===== src/rtl/frame_scheduler_pkg.sv =====
`timescale 1ns/1ps
`default_nettype none
// ============================================================================
//  Module   : frame_scheduler_pkg
//  Purpose  : Shared types and defaults for the frame scheduler and the
//             pulse generator that feeds it, so both agree on the frame budget.
//  Revision : 1.0 - initial release
// ============================================================================
package frame_scheduler_pkg;

    // Default number of sequenced stages: input capture, physics, render
    localparam int unsigned c_DEFAULT_STAGES         = 3;
    // Default per-stage watchdog budget in clock cycles
    localparam int unsigned c_DEFAULT_TIMEOUT_CYCLES = 1000000;

    // Sequencer phase; the stage being serviced lives in its own register
    typedef enum logic [1:0] {
        ST_IDLE   = 2'd0,
        ST_LAUNCH = 2'd1,
        ST_WAIT   = 2'd2
    } sched_state_t;

    // Bit width needed to index v items, never less than one bit
    function automatic int unsigned clog2_min1(input int unsigned v);
        return (v <= 1) ? 1 : $clog2(v);
    endfunction

endpackage : frame_scheduler_pkg
`default_nettype wire


===== src/rtl/frame_scheduler_stage_watchdog.sv =====
`timescale 1ns/1ps
`default_nettype none
// ============================================================================
//  Module   : frame_scheduler_stage_watchdog
//  Purpose  : Up-counter of WAIT cycles with clear; flags the cycle in which
//             the wait budget is used up. TIMEOUT_CYCLES = 0 disables it.
//  Revision : 1.0 - initial release
// ============================================================================
module frame_scheduler_stage_watchdog
    import frame_scheduler_pkg::*;
#(
    parameter int unsigned TIMEOUT_CYCLES = c_DEFAULT_TIMEOUT_CYCLES
) (
    input  logic clk,
    input  logic rst,
    input  logic i_clear,
    input  logic i_count,
    output logic o_expired
);

    localparam int unsigned CNT_WIDTH = clog2_min1(TIMEOUT_CYCLES + 1);

    generate
        if (TIMEOUT_CYCLES > 0) begin : g_enabled
            localparam logic [CNT_WIDTH-1:0] c_LAST = CNT_WIDTH'(TIMEOUT_CYCLES - 1);

            logic [CNT_WIDTH-1:0] r_count;

            // Count completed WAIT cycles; hold at the last value so it cannot wrap
            always_ff @(posedge clk or posedge rst) begin
                if (rst) begin
                    r_count <= '0;
                end else if (i_clear) begin
                    r_count <= '0;
                end else if (i_count && (r_count != c_LAST)) begin
                    r_count <= r_count + 1'b1;
                end
            end

            // Expiry is the TIMEOUT_CYCLES-th WAIT cycle itself, so a done in
            // that same cycle can still be honoured by the caller
            assign o_expired = i_count && (r_count == c_LAST);
        end else begin : g_disabled
            assign o_expired = 1'b0;
        end
    endgenerate

endmodule : frame_scheduler_stage_watchdog
`default_nettype wire


===== src/rtl/frame_scheduler.sv =====
`timescale 1ns/1ps
`default_nettype none
// ============================================================================
//  Module   : frame_scheduler
//  Purpose  : On each accepted frame tick, launches STAGES downstream units
//             in order with start/done handshakes. Counts completed frames,
//             counts ticks that arrive while busy (one-deep pending relaunch)
//             and flags a stage that fails to answer within the watchdog.
//  Revision : 1.0 - initial release
// ============================================================================
module frame_scheduler
    import frame_scheduler_pkg::*;
#(
    parameter int unsigned  STAGES         = c_DEFAULT_STAGES,
    parameter int unsigned  FRAME_WIDTH    = 16,
    parameter int unsigned  OVR_WIDTH      = 8,
    parameter int unsigned  TIMEOUT_CYCLES = c_DEFAULT_TIMEOUT_CYCLES,
    localparam int unsigned STAGE_W        = clog2_min1(STAGES)
) (
    input  logic                   clock,
    input  logic                   reset,
    input  logic                   tick,
    input  logic                   enable,
    input  logic [STAGES-1:0]      done,
    input  logic                   clear_err,
    output logic [STAGES-1:0]      start,
    output logic                   busy,
    output logic [FRAME_WIDTH-1:0] frame_count,
    output logic [OVR_WIDTH-1:0]   overrun_count,
    output logic                   timeout_err,
    output logic [STAGE_W-1:0]     err_stage
);

    sched_state_t           r_state;
    logic [STAGE_W-1:0]     r_stage;
    logic                   r_pending;
    logic [STAGES-1:0]      r_start;
    logic                   r_busy;
    logic [FRAME_WIDTH-1:0] r_frame_count;
    logic [OVR_WIDTH-1:0]   r_overrun_count;
    logic                   r_timeout_err;
    logic [STAGE_W-1:0]     r_err_stage;

    logic                   w_req;
    logic [STAGES-1:0]      w_stage_sel;
    logic [STAGES-1:0]      w_next_start;
    logic                   w_stage_done;
    logic                   w_last_stage;
    logic                   w_wd_count;
    logic                   w_wd_clear;
    logic                   w_wd_expired;
    logic                   w_timeout;
    logic                   w_ovr_inc;

    // A tick only counts as a frame request while enabled
    assign w_req        = tick && enable;
    // Only the done bit of the stage being waited on is observed
    assign w_stage_sel  = STAGES'(1) << r_stage;
    assign w_next_start = STAGES'(1) << (r_stage + 1'b1);
    assign w_stage_done = (r_state == ST_WAIT) && |(done & w_stage_sel);
    assign w_last_stage = (r_stage == STAGE_W'(STAGES - 1));
    // Watchdog runs only in WAIT and restarts from zero for every stage
    assign w_wd_count   = (r_state == ST_WAIT);
    assign w_wd_clear   = (r_state != ST_WAIT);
    assign w_timeout    = w_wd_expired && !w_stage_done;
    // Overrun counter saturates at all-ones
    assign w_ovr_inc    = w_req && (r_state != ST_IDLE) && !(&r_overrun_count);

    frame_scheduler_stage_watchdog #(
        .TIMEOUT_CYCLES (TIMEOUT_CYCLES)
    ) u_watchdog (
        .clk       (clock),
        .rst       (reset),
        .i_clear   (w_wd_clear),
        .i_count   (w_wd_count),
        .o_expired (w_wd_expired)
    );

    // Frame sequencer with all outputs registered
    always_ff @(posedge clock or posedge reset) begin
        if (reset) begin
            r_state         <= ST_IDLE;
            r_stage         <= '0;
            r_pending       <= 1'b0;
            r_start         <= '0;
            r_busy          <= 1'b0;
            r_frame_count   <= '0;
            r_overrun_count <= '0;
            r_timeout_err   <= 1'b0;
            r_err_stage     <= '0;
        end else begin
            r_start <= '0;

            // Clear first so that a timeout later in this block overrides it
            if (clear_err) begin
                r_timeout_err <= 1'b0;
                r_err_stage   <= '0;
            end

            if (w_ovr_inc) begin
                r_overrun_count <= r_overrun_count + 1'b1;
            end

            case (r_state)
                ST_IDLE: begin
                    if (w_req) begin
                        r_state <= ST_LAUNCH;
                        r_stage <= '0;
                        r_start <= STAGES'(1);
                        r_busy  <= 1'b1;
                    end
                end

                ST_LAUNCH: begin
                    // done during the start cycle is deliberately ignored
                    r_state <= ST_WAIT;
                    if (w_req) begin
                        r_pending <= 1'b1;
                    end
                end

                ST_WAIT: begin
                    if (w_stage_done) begin
                        if (!w_last_stage) begin
                            r_state <= ST_LAUNCH;
                            r_stage <= r_stage + 1'b1;
                            r_start <= w_next_start;
                            if (w_req) begin
                                r_pending <= 1'b1;
                            end
                        end else begin
                            r_frame_count <= r_frame_count + 1'b1;
                            if (r_pending || w_req) begin
                                // Relaunch consumes one request; a second
                                // coincident request stays pending
                                r_state   <= ST_LAUNCH;
                                r_stage   <= '0;
                                r_start   <= STAGES'(1);
                                r_pending <= r_pending && w_req;
                            end else begin
                                r_state <= ST_IDLE;
                                r_busy  <= 1'b0;
                            end
                        end
                    end else if (w_timeout) begin
                        r_state       <= ST_IDLE;
                        r_busy        <= 1'b0;
                        r_pending     <= 1'b0;
                        r_timeout_err <= 1'b1;
                        r_err_stage   <= r_stage;
                    end else if (w_req) begin
                        r_pending <= 1'b1;
                    end
                end

                default: begin
                    r_state <= ST_IDLE;
                    r_busy  <= 1'b0;
                end
            endcase
        end
    end

    assign start         = r_start;
    assign busy          = r_busy;
    assign frame_count   = r_frame_count;
    assign overrun_count = r_overrun_count;
    assign timeout_err   = r_timeout_err;
    assign err_stage     = r_err_stage;

endmodule : frame_scheduler
`default_nettype wire


===== config.mk =====
export PLATFORM = ihp-sg13g2
export DESIGN_NAME = frame_scheduler
export DESIGN_NICKNAME = d
export VERILOG_FILES = /design/src/rtl/frame_scheduler_pkg.sv /design/src/rtl/frame_scheduler_stage_watchdog.sv /design/src/rtl/frame_scheduler.sv
export SDC_FILE = /design/constraint.sdc
export NUM_CORES = 1
export LEC_CHECK = 0
export ABC_AREA = 1
export BUFFER_PORTS_ARGS = -buffer_cell sg13g2_buf_2
export CORE_MARGIN = 20
export CORE_UTILIZATION = 45
export CTS_BUF_LIST = sg13g2_buf_2
export CTS_CLUSTER_DIAMETER = 60
export CTS_CLUSTER_SIZE = 7
export DETAILED_ROUTE_END_ITERATION = 8
export GPL_ROUTABILITY_DRIVEN = 0
export GPL_TIMING_DRIVEN = 1
export PLACE_DENSITY = 0.66
export RECOVER_POWER = 100
export SYNTH_ARGS = -nofsm -noshare
export SYNTH_HDL_FRONTEND = slang
export SYNTH_SLANG_ARGS = --single-unit

===== constraint.sdc =====
create_clock -name clock -period 3.3 [get_ports clock]
set_input_delay 0.495 -clock clock [delete_from_list [all_inputs] [get_ports clock]]
set_output_delay 0.495 -clock clock [all_outputs]
set_load 0.02 [all_outputs]

* Yosys cells after proc, flatten, opt, wreduce, memory -nomap -nowiden
Index checks and enable logic that the tools add are counted.
Operators by class: add/sub/neg operators 4, eq/ne operators 13, shift-type cells 2, muxes and demuxes 38, bitwise logic cells 2, reductions and logical operators 23
Operators with widths (number):
- 20-bit 2-to-1 mux | 2
- 2-bit 2-to-1 mux | 11
- 20-bit by 1-bit adder with 20-bit output, second input constant | 1
- 20-bit equality test, second input constant | 1
- 20-bit inequality test, second input constant | 1
- 1-bit 2-to-1 mux | 18
- 16-bit by 1-bit adder with 16-bit output, second input constant | 1
- 3-bit inequality test, second input constant | 4
- 8-bit by 1-bit adder with 8-bit output, second input constant | 1
- 1-bit logical AND | 8
- 8-bit AND reduction | 1
- 2-bit nonzero test | 4
- 3-bit 2-to-1 mux | 2
- 2-bit inequality test, second input constant | 3
- 2-bit one-hot mux with 3 select lines | 1
- 3-bit one-hot mux with 2 select lines | 1
- 1-bit by 2-bit << shifter with 3-bit output, first input constant | 2
- 5-bit AND reduction | 1
- 2-bit equality test, second input constant | 2
- 4-bit inequality test, second input constant | 1
- 2-bit one-hot mux with 2 select lines | 1
- 2-bit AND reduction | 2
- 4-bit AND reduction | 1
- 3-bit bitwise AND | 1
- other kinds (10) | 11
Word-level totals: register bits after elaboration 56, bits of input ports 8, output and inout port bits 31, word-level logic and storage cells 92

* Longest topological paths before layout
Gate-level depths: netlist of run 1.
depth after elaboration 9, depth in mapped cells 14, depth with buffers taken out 14

* By module
Synthesis of run 1 repeated with hierarchy kept, for this count alone.
Unflattened totals: cells, all modules 304, area, all modules 4900.7 um^2
Modules (own cells, without submodules):
- frame_scheduler | times used 1, cells an instance 165, area each 2962.9 um^2, sequential area each 1763.6 um^2
- frame_scheduler_stage_watchdog | times used 1, cells an instance 139, area each 1937.8 um^2, sequential area each 979.8 um^2

* Worst setup path before layout of run 1
No wires, ideal clock.
path kind input to register, from input enable, to register r_overrun_count[5], in the netlist overrun_count[5], setup time 0.125 ns, arrival time 1.353 ns, required time 3.175 ns, setup slack 1.822 ns, stages on the path 8, buffers on the path 0, path through nand2_1 > nor2_1 > o21ai_1 > nor3_1 > nand2_1 > nor2b_1 > nand2_1 > xnor2_1
Between the ends: word-level cells in the longest chain between the ends 3
Ends and longest elaborated chain:
- start: declaration | line frame_scheduler.sv:23 | input logic enable,
- 1-bit logical AND | line frame_scheduler.sv:56 | assign w_req = tick && enable;
- 1-bit logical AND (2 in a row) | line frame_scheduler.sv:67 | assign w_ovr_inc = w_req && (r_state != ST_IDLE) && !(&r_overrun_count);
- end signal: assignment | line frame_scheduler.sv:101 | r_overrun_count <= r_overrun_count + 1'b1;
- end: declaration | line frame_scheduler.sv:40 | logic [OVR_WIDTH-1:0] r_overrun_count;
Every way passes these cells. A chain may end at the register's enable or synchronous reset.

* Worst setup path after layout of run 1
from register r_stage[1], to register r_frame_count[15], in the netlist frame_count[15]
Between the ends: word-level cells in the longest chain between the ends 5, elaborated cells on any way between the ends 6, those cells by class 1 x eq/ne; 1 x shift; 1 x bitwise; 3 x reduce/logical
Ends and longest elaborated chain:
- start: declaration | line frame_scheduler.sv:35 | logic [STAGE_W-1:0] r_stage;
- start signal: assignment | line frame_scheduler.sv:126 | r_stage <= r_stage + 1'b1;
- 1-bit by 2-bit << shifter with 3-bit output | line frame_scheduler.sv:58 | assign w_stage_sel = STAGES'(1) << r_stage;
- 3-bit bitwise AND | line frame_scheduler.sv:60 | assign w_stage_done = (r_state == ST_WAIT) && |(done & w_stage_sel);
- 3-bit OR reduction | line frame_scheduler.sv:60
- 1-bit logical AND | line frame_scheduler.sv:60
- 3-bit AND reduction (no source line) *
- end signal: assignment | line frame_scheduler.sv:132 | r_frame_count <= r_frame_count + 1'b1;
- end: declaration | line frame_scheduler.sv:39 | logic [FRAME_WIDTH-1:0] r_frame_count;
Every way passes the cells marked *; elsewhere a longest branch is shown, timed or not.

==> flow_metrics.py, run 1 <==
metrics = {
    "die": {
        "die_w_um": 144,
        "die-area_um2": 20700,
        "core_um2": 10100,
        "nWellTaps": 0,
        "pin_count": 39,
        "fp.dieH_um": 144,
        "start_util": 0.478,
        "num_rows": 26,
    },
    "timing": {
        "drv_slew": 0,
        "relSlewSlack": 0.848,
        "fin_tns_setup_ns": 0,
        "skew_ns": 0.0106,
        "grt_setup_unrepaired": "no",
        "fmax_mhz": 562,
        "worst_pin_slew_ns": 0.380,
        "hold_viol_final": 0,
        "holdWs_ns": 0.301,
        "drv_fanout": 0,
        "min_period_over_period": 0.539,
        "layout_min_cycle_time_ns": 1.78,
        "setup_viol": 0,
    },
    "grt": {
        "grt_pass1_wl_mm": 12.6,
        "grt_max_degree": 9,
        "antenna_found_initial": 0,
        "grt_pass1_vias": 2130,
        "grt_util_all_layers": 0.0535,
        "grt.overflow.total": 0,
    },
    "setup_path": {
        "max_stage_delay_ns": 0.25,
        "crit_type": "flop to flop",
        "slowest_stage": "dfrbpq_1",
        "crit_required_ns": 3.45,
        "cp.buffers_inverters": 1,
        "path_delay_family": "simple AND/OR/NAND/NOR gates",
        "cp.arrival_ns": 1.93,
        "path_cells": "inv_1, nand3_1, nand3_1, nand3_1, nor2_1, nand4_1, nor3_1, nand3_1, nand2_1",
        "cp-end-kind": "flop",
        "cpMostUsedCell": "nand3_1",
        "crit_path_start_kind": "flop",
        "cp_max_fo": 7,
    },
    "routing": {
        "drt_iter0_drc": 108,
        "viasPerCell": 5.78,
        "drt-total-wl_mm": 7.62,
        "first_pass_iters": 4,
        "dr_total_vias": 2069,
        "drc": 0,
        "avgRoutedWirePerCell_um": 21.3,
        "drtAntennaViolNets": 0,
    },
    "power": {
        "irDropWorstVdd_mv": 1.65,
        "total_power_mw": 1.22,
        "powerDensity_nw_per_um2": 235,
        "p_leak_nw": 324,
    },
    "clocking": {
        "cts_hold_buf": 0,
        "clock_latency_ns": 0.27,
        "cts_buffers": 9,
        "cts_setup_buffers": 0,
        "cts_max_path_buffers": 2,
        "path_clk_slew_ns": 0.08,
        "cts_tree": "done",
        "cts_resized": 0,
        "root_buffer": "buf_2",
        "htree_levels": 3,
        "cts_sinks": 56,
    },
    "logic_synthesis": {
        "synth_area_um2": 4850,
        "synthCells": 302,
        "synth_nets": 310,
        "synth.distinct_cells": 25,
        "seq_area_frac_synth": 0.566,
        "synth-seq-cells": 56,
        "ys_warn_count": 1,
        "syn_avg_cell_area_um2": 16.1,
    },
    "outcome": {
        "status": "finished clean",
    },
    "layout": {
        "fin_util": 0.514,
        "area_growth_pct": 7.60,
        "antenna_cells": 0,
        "nNetsFinal": 368,
        "design_area_um2": 5220,
        "drive_above_1_share": 0.0503,
    },
    "placement": {
        "place_hpwl_mm": 6.06,
        "io_buffers": 38,
        "placed_cell_area_um2": 5250,
    },
    "run": {
        "maxCapViolCount": 0,
    },
    "worst_hold_path": {
        "hold_path.class": "flop to flop",
    },
}
-- cell usage after synthesis, drive strengths merged --
library cell,n,area share
a21o,2,0.0052
a21oi,5,0.0094
a22oi,2,0.0045
and2,1,0.0019
buf,2,0.0045
dfrbpq,56,0.57
inv,53,0.060
nand2,36,0.056
nand2b,2,0.0037
nand3,19,0.036
nand3b,2,0.0052
nand4,7,0.016
nor2,44,0.070
nor2b,6,0.011
nor3,26,0.053
nor4,4,0.011
o21ai,16,0.030
xnor2,13,0.039
xor2,6,0.018
-- state kept, by name (all words and copies together) (netlist names) --
name / cells
busy: 1
err_stage: 2
frame_count: 16
overrun_count: 8
r_pending: 1
r_stage: 2
r_state: 2
start: 3
timeout_err: 1
u_watchdog.g_enabled.r_count: 20
-- kinds of logic after synthesis --
kind of cell / after synthesis / synth area share
AOI/OAI and AO/OA: 25 / 0.0490
xor gates and xnor gates: 19 / 0.0569
buffers and inverters: 55 / 0.0647
DFF: 56 / 0.566
and+or+nand+nor: 147 / 0.263
-- cell usage in the layout (no fill, tap or decap) --
| cell type | instances |
|---|---|
| nand4_1 | 7 |
| buf_2 | 16 |
| nor2_1 | 43 |
| nand2_1 | 36 |
| buf_1 | 42 |
| dfrbpq_1 | 56 |
| nor3_1 | 26 |
| nand3_1 | 19 |
| nor2_2 | 1 |
| nor2b_1 | 6 |
| xnor2_1 | 13 |
| o21ai_1 | 16 |
| inv_2 | 1 |
| a21o_1 | 2 |
| nand3b_1 | 2 |
| nand2b_1 | 2 |
| xor2_1 | 6 |
| nor4_1 | 4 |
| a22oi_1 | 2 |
| a21oi_1 | 5 |
| inv_1 | 52 |
| and2_1 | 1 |
-- stage by stage --
| stage | worst slack [ns] | instances |
|---|---|---|
| 6_report | 1.52 | 358 |
| 3_3_place_gp | 1.62 | 349 |
| 4_1_cts | 1.66 | 358 |
| 5_1_grt | 1.29 | 358 |
| 3_5_place_dp | 1.50 | 349 |
| 2_1_floorplan | 1.62 | 302 |
-- worst register-to-register path, stage by stage (launching register included) --
cell and delay (ns):
dfrbpq_1 0.25, inv_1 0.12, nand3_1 0.10, nand3_1 0.09, nand3_1 0.25, nor2_1 0.21
nand4_1 0.22, nor3_1 0.25, nand3_1 0.12, nand2_1 0.06
-- final timing paths --
kind                              from                          endpoint  slack [ns]  depth (start not counted)
max in group asynchronous        reset  u_watchdog.g_enabled.r_count[17]        2.00                          5
setup / recovery            r_stage[1]                   frame_count[15]        1.52                          9
hold / removal             timeout_err                       timeout_err        0.30                          2
min in group asynchronous        reset                    frame_count[7]        0.57                          2
setup reg to reg            r_stage[1]                   frame_count[15]        1.52                          9
hold reg to reg            timeout_err                       timeout_err        0.30                          2
-- cell type report --
cell class	instances	area [um^2]
Inverter	53	290
Multi-Input combinational cell	191	1730
Sequential cell	56	2740
Fill cell	599	4930
Clock buffer	9	81.6
Timing Repair Buffer	49	368
-- where the power goes --
group	switching (mW)	total [mW]	internal [mW]
sequential	0.0206	0.955	0.934
combinational	0.0499	0.0821	0.0322
clock	0.132	0.187	0.0544
total	0.202	1.22	1.02
-- layer usage --
| layer | part of all wire | GRT usage | wire (um) |
|---|---|---|---|
| Metal2 | 0.55 | 0.134 | 4220 |
| Metal4 | 0.010 | 0 | 78 |
| Metal5 | 0 | 0 | 0 |
| Metal3 | 0.44 | 0.0854 | 3330 |
No activity file was read; power rests on OpenSTA's default activity.
==> run 2: changes to the inputs <==
--- a/config.mk
+++ b/config.mk
@@ -5,7 +5,7 @@
 export SDC_FILE = /design/constraint.sdc
 export NUM_CORES = 1
 export LEC_CHECK = 0
-export ABC_AREA = 1
+export ABC_AREA = 0
 export BUFFER_PORTS_ARGS = -buffer_cell sg13g2_buf_2
 export CORE_MARGIN = 20
 export CORE_UTILIZATION = 45
@@ -15,7 +15,7 @@
 export DETAILED_ROUTE_END_ITERATION = 8
 export GPL_ROUTABILITY_DRIVEN = 0
 export GPL_TIMING_DRIVEN = 1
-export PLACE_DENSITY = 0.66
+export PLACE_DENSITY = 0.67
 export RECOVER_POWER = 100
 export SYNTH_ARGS = -nofsm -noshare
 export SYNTH_HDL_FRONTEND = slang
==> constraint.sdc (replaced) <==
create_clock -name clock -period 1.8 [get_ports clock]
set_input_delay 0.27 -clock clock [delete_from_list [all_inputs] [get_ports clock]]
set_output_delay 0.27 -clock clock [all_outputs]
set_load 0.02 [all_outputs]
==> run 2 against run 1 <==
Combinational power increased to 4.8 times the previous value. Synthesized cell count decreased by 18%. Critical path type unchanged. Register-to-register slack got worse by 1.2 ns. Largest power group unchanged. Utilization decreased by 0.17 points. Global-route usage decreased by 0.25 points.
==> flow_metrics.py, run 2 <==
metrics = {
    "layout": {
        "final_common_cell": "dfrbpq_1",
        "antenna_cells": 0,
        "multi_input_area_um2": 1790,
        "largest_register": "u_watchdog.g_enabled.r_count",
        "area_growth_pct": 9.42,
        "drive_above_1_share": 0.0588,
        "layout_common_cells": "dfrbpq_1, buf_1, nor2_1",
        "nNetsFinal": 316,
        "nFillCells": 587,
        "largest_reg_flops": 20,
        "fin_util": 0.513,
        "regArea_um2": 2740,
    },
    "setup_path": {
        "path_cells": "nand3b_1, nor4_2, nand4_1, nor3_1, xor2_1",
        "r2r_start": "r_stage[1]",
        "max_stage_delay_ns": 0.32,
        "crit_path_start_kind": "flop",
        "cp.buffers_inverters": 0,
        "ff2ff_setup_slack_ns": 0.35,
        "worst-path-stages": 5,
        "cp.arrival_ns": 1.59,
        "crit_start": "r_stage[1]",
        "cp-end-kind": "flop",
        "crit_required_ns": 1.94,
        "reg2reg_depth": 5,
        "cp_max_fo": 8,
        "slowest_stage": "nand4_1",
        "path_delay_family": "simple AND/OR/NAND/NOR gates",
        "crit_type": "flop to flop",
        "worstSetupEndpoint": "frame_count[12]",
        "r2r-end": "frame_count[12]",
    },
    "die": {
        "fp.dieH_um": 142,
        "num_rows": 26,
        "pin_count": 39,
        "core_um2": 9950,
        "die_w_um": 142,
        "nWellTaps": 0,
        "start_util": 0.468,
        "die-area_um2": 20100,
    },
    "timing": {
        "drv_fanout": 0,
        "skew_ns": 0.0142,
        "layout_min_cycle_time_ns": 1.45,
        "fin_tns_setup_ns": 0,
        "hold_viol_final": 0,
        "drv_slew": 0,
        "worst_pin_slew_ns": 0.309,
        "grt_setup_unrepaired": "no",
        "min_period_over_period": 0.806,
        "setup_ws_ns": 0.349,
        "fmax_mhz": 689,
        "setup_viol": 0,
        "relSlewSlack": 0.877,
    },
    "clocking": {
        "root_buffer": "buf_2",
        "cts_buffers": 9,
        "cts_resized": 0,
        "path_clk_slew_ns": 0.08,
        "htree_levels": 3,
        "cts_sinks": 56,
        "cts_max_path_buffers": 2,
        "cts_setup_buffers": 0,
        "cts_tree": "done",
        "cts_hold_buf": 0,
        "clock_latency_ns": 0.27,
    },
    "grt": {
        "grt_pass1_wl_mm": 11.5,
        "antenna_found_initial": 0,
        "grt.overflow.total": 0,
        "grt_util_all_layers": 0.0510,
        "grt_max_degree": 9,
        "grt_pass1_vias": 1897,
    },
    "placement": {
        "io_buffers": 38,
        "dp_slack_ns": 0.317,
        "place_hpwl_mm": 5.45,
    },
    "logic_synthesis": {
        "synth-simple-area-share": 0.204,
        "synth_area_leaders": "dfrbpq_1, xnor2_1, xor2_1, nor2_1, nand2_1",
        "synth_common_cells": "dfrbpq_1, nor2_1, nand2_1, xnor2_1, xor2_1",
        "synth_nets": 255,
        "synth-seq-cells": 56,
        "seq_area_frac_synth": 0.588,
        "yosysMostFrequentCell": "dfrbpq_1",
        "syn_avg_cell_area_um2": 18.9,
        "synthCells": 247,
        "synth_mux_area_frac": 0.0121,
        "ys_warn_count": 1,
        "synth_xor_area_frac": 0.112,
        "synth.distinct_cells": 26,
        "yosysTopAreaCellShare": 0.588,
        "yosys.area.top_type": "dfrbpq_1",
        "synth_area_um2": 4660,
        "synth_compound_area_frac": 0.0576,
        "synth_comb_area_leader": "simple AND/OR/NAND/NOR gates",
        "ys.flop_type": "dfrbpq_1",
    },
    "routing": {
        "drt_iter0_drc": 104,
        "drc": 0,
        "drt-total-wl_mm": 7.06,
        "drtAntennaViolNets": 0,
        "dr_total_vias": 1832,
        "first_pass_iters": 4,
        "avgRoutedWirePerCell_um": 23.1,
        "viasPerCell": 5.99,
    },
    "power": {
        "swShare": 0.218,
        "p_switching_mw": 0.593,
        "total_power_mw": 2.72,
        "pwr-share-clk": 0.125,
        "p_int_mw": 2.13,
        "pwr-share-comb": 0.145,
        "p_leak_nw": 317,
        "irDropWorstVdd_mv": 4.15,
        "powerDensity_nw_per_um2": 533,
        "seqPwrFrac": 0.729,
    },
    "worst_hold_path": {
        "min_from": "clear_err",
        "hold_path.class": "primary input to flop",
    },
    "run": {
        "maxCapViolCount": 0,
    },
    "outcome": {
        "status": "finished clean",
    },
}
## run 2: cell count changes in the layout (fill, tap and decap cells not counted), sizes merged, moves of 6 or more
cell	change
nand2	-18
nand3	-8
o21ai	-6
nor3	-16
nor2	-16
xor2	+12
inv	-37
## run 2: worst min-delay path by stage
| stage | slack, ns | cells after the start | to |
|---|---|---|---|
| floorplan | 0.27 | 2 | u_watchdog.g_enabled.r_count[2] |
| global placement | 0.27 | 1 | frame_count[15] |
| detailed placement | 0.27 | 1 | frame_count[15] |
| CTS | 0.13 | 2 | timeout_err |
| global route | 0.11 | 2 | timeout_err |
| finish | 0.14 | 2 | timeout_err |
## run 2: cell type report
| type | count | area share |
|---|---|---|
| timing repair buffer | 54 | 0.0793 |
| sequential | 56 | 0.538 |
| clock buffer | 9 | 0.0160 |
| multi-input combinational | 171 | 0.350 |
| inverter | 16 | 0.0171 |
## run 2: power by group through the flow
| stage | Sequential [mW] | Combinational [mW] | Clock (mW) |
|---|---|---|---|
| floorplan | 2.05 | 0.228 | 0 |
| global placement | 2.02 | 0.416 | 0 |
| detailed placement | 2.02 | 0.420 | 0 |
| CTS | 1.98 | 0.422 | 0.357 |
| global route | 2.00 | 0.445 | 0.396 |
| finish | 1.98 | 0.395 | 0.340 |
## run 2: logic make-up (layout without fill, tap and decap cells)
| logic type | count (synthesis) | after routing |
|---|---|---|
| AOI/OAI and AO/OA | 27 | 27 |
| xor gates and xnor gates | 36 | 36 |
| buffers and inverters | 20 | 79 |
| DFF | 56 | 56 |
| muxes | 3 | 3 |
| and+or+nand+nor | 105 | 105 |
## run 2: per-layer routing
layer	GRT usage	share of wire	vias to the layer above	routed length, um
Metal5	0	0	-	0
Metal4	0	0.0047	0	33
Metal3	0.0807	0.46	10	3210
Metal1	-	-	994	-
Metal2	0.129	0.54	828	3810
## run 2: stage by stage
step	hold WS, ns	instance area, um^2	cells
after CTS	0.131	5170	306
after floorplan	0.275	4660	247
final	0.144	5100	306
after detailed placement	0.273	5090	297
after global routing	0.106	5100	306
after global placement	0.273	5090	297
==> run 3: changes to the inputs <==
==> constraint.sdc (replaced) <==
create_clock -name clock -period 1.36 [get_ports clock]
set_input_delay 0.204 -clock clock [delete_from_list [all_inputs] [get_ports clock]]
set_output_delay 0.204 -clock clock [all_outputs]
set_load 0.02 [all_outputs]
==> run 3 against run 2 <==
Worst setup slack worse by 0.25 ns. Flip-flop and latch count unchanged. Clock power up 29%. Highest routed layer unchanged. Largest power group unchanged. First-iteration DRC count down 38%. Critical path depth up 2.
==> flow_metrics.py, run 3 (synthesis results as in run 2) <==
metrics = {
    "power": {
        "irDropWorstVdd_mv": 4.17,
        "total_power_mw": 3.62,
        "p_leak_nw": 309,
        "powerDensity_nw_per_um2": 695,
    },
    "timing": {
        "drv_fanout": 0,
        "relSlewSlack": 0.908,
        "fin_tns_setup_ns": 0,
        "worst_pin_slew_ns": 0.230,
        "skew_ns": 0.00666,
        "drv_slew": 0,
        "setup_ws_ns": 0.0944,
        "hold_viol_final": 0,
        "holdWs_ns": 0.0938,
        "layout_min_cycle_time_ns": 1.27,
        "min_period_over_period": 0.931,
        "setup_viol": 0,
        "fmax_mhz": 790,
    },
    "die": {
        "num_rows": 26,
        "nWellTaps": 0,
        "fp.dieH_um": 142,
        "die_w_um": 142,
        "pin_count": 39,
        "die-area_um2": 20100,
        "start_util": 0.468,
        "core_um2": 9950,
    },
    "grt": {
        "grt_util_all_layers": 0.0502,
        "grt_pass1_vias": 1996,
        "grt_pass1_wl_mm": 11.3,
        "antenna_found_initial": 0,
        "grt_max_degree": 9,
        "grt.overflow.total": 0,
    },
    "setup_path": {
        "cp-end-kind": "flop",
        "crit_start": "r_stage[1]",
        "r2r_start": "r_stage[1]",
        "crit_required_ns": 1.50,
        "cp_max_fo": 8,
        "reg2reg_depth": 7,
        "crit_path_start_kind": "flop",
        "cp.arrival_ns": 1.40,
        "crit_type": "flop to flop",
    },
    "layout": {
        "design_area_um2": 5210,
        "drive_above_1_share": 0.0660,
        "fin_util": 0.524,
        "nFillCells": 590,
        "regArea_um2": 2740,
        "fin_cells": 318,
        "largest_register": "u_watchdog.g_enabled.r_count",
        "layout_common_cells": "buf_1, dfrbpq_1, nor2_1",
        "final_common_cell": "buf_1",
        "antenna_cells": 0,
        "multi_input_area_um2": 1800,
        "largest_reg_flops": 20,
        "area_growth_pct": 11.8,
        "nNetsFinal": 328,
    },
    "placement": {
        "placed_cells": 306,
        "io_buffers": 38,
        "dp_slack_ns": 0.0577,
        "placed_cell_area_um2": 5160,
        "place_hpwl_mm": 5.37,
    },
    "clocking": {
        "htree_levels": 3,
        "cts_resized": 0,
        "cts_tree": "done",
        "clock_latency_ns": 0.26,
        "cts_hold_buf": 0,
        "path_clk_slew_ns": 0.07,
        "cts_buffers": 9,
        "cts_max_path_buffers": 2,
        "root_buffer": "buf_2",
        "cts_sinks": 56,
    },
    "routing": {
        "metal4WireLength_um": 97,
        "dr_total_vias": 1815,
        "avgRoutedWirePerCell_um": 21.9,
        "drt-total-wl_mm": 6.96,
        "viasPerCell": 5.71,
        "first_pass_iters": 4,
        "wl_metal3_mm": 3.25,
        "drc": 0,
        "drt_iter0_drc": 65,
        "routedLengthmetal2_mm": 3.61,
        "drtAntennaViolNets": 0,
    },
    "run": {
        "maxCapViolCount": 0,
    },
    "worst_hold_path": {
        "hold_depth": 2,
        "hold_path.class": "primary input to flop",
        "min_from": "clear_err",
    },
    "outcome": {
        "status": "finished clean",
    },
}
[run 3: cell count changes in the layout (fill, tap and decap cells not counted)]
cell | before | now
nor4_2 | 1 | 2
buf_4 | 0 | 2
nor4_1 | 5 | 4
buf_1 | 47 | 57
[run 3: routing by layer]
layer | vias to the layer above | track usage | part of all wire
Metal5 | - | 0 | 0
Metal4 | 0 | 0 | 0.014
Metal3 | 10 | 0.0850 | 0.47
Metal2 | 791 | 0.120 | 0.52
Metal1 | 1014 | - | -
[run 3: area by class of cell]
type / instances / area share
flip-flops and latches: 56 / 0.526
multi-input cells: 171 / 0.344
repair buffers: 66 / 0.0971
inverters: 16 / 0.0167
clock buffers: 9 / 0.0157
[run 3: final timing paths]
kind / endpoint / slack, ns
setup reg to reg: frame_count[15] / 0.09
min in group asynchronous: u_watchdog.g_enabled.r_count[15] / 0.30
setup / recovery: frame_count[15] / 0.09
hold / removal: timeout_err / 0.09
hold reg to reg: frame_count[15] / 0.29
max in group asynchronous: overrun_count[1] / 0.63
[run 3: repair_timing]
action / CTS / global route
setup buffers: 0 / 3
setup endpoints to repair: 0 / 7
endpoints found under the hold margin: 0 / 0
[run 3: power breakdown]
part | switching (mW) | internal [mW]
logic | 0.355 | 0.229
clock network | 0.308 | 0.132
registers | 0.119 | 2.48
total | 0.781 | 2.84
[run 3: critical path, cell delays in order, from the launching register on]
cell and delay [ns]:
dfrbpq_1 0.27, nand3b_1 0.12, buf_4 0.10, nor4_2 0.11, nand4_1 0.14, buf_1 0.14
nor3_1 0.13, xor2_1 0.12
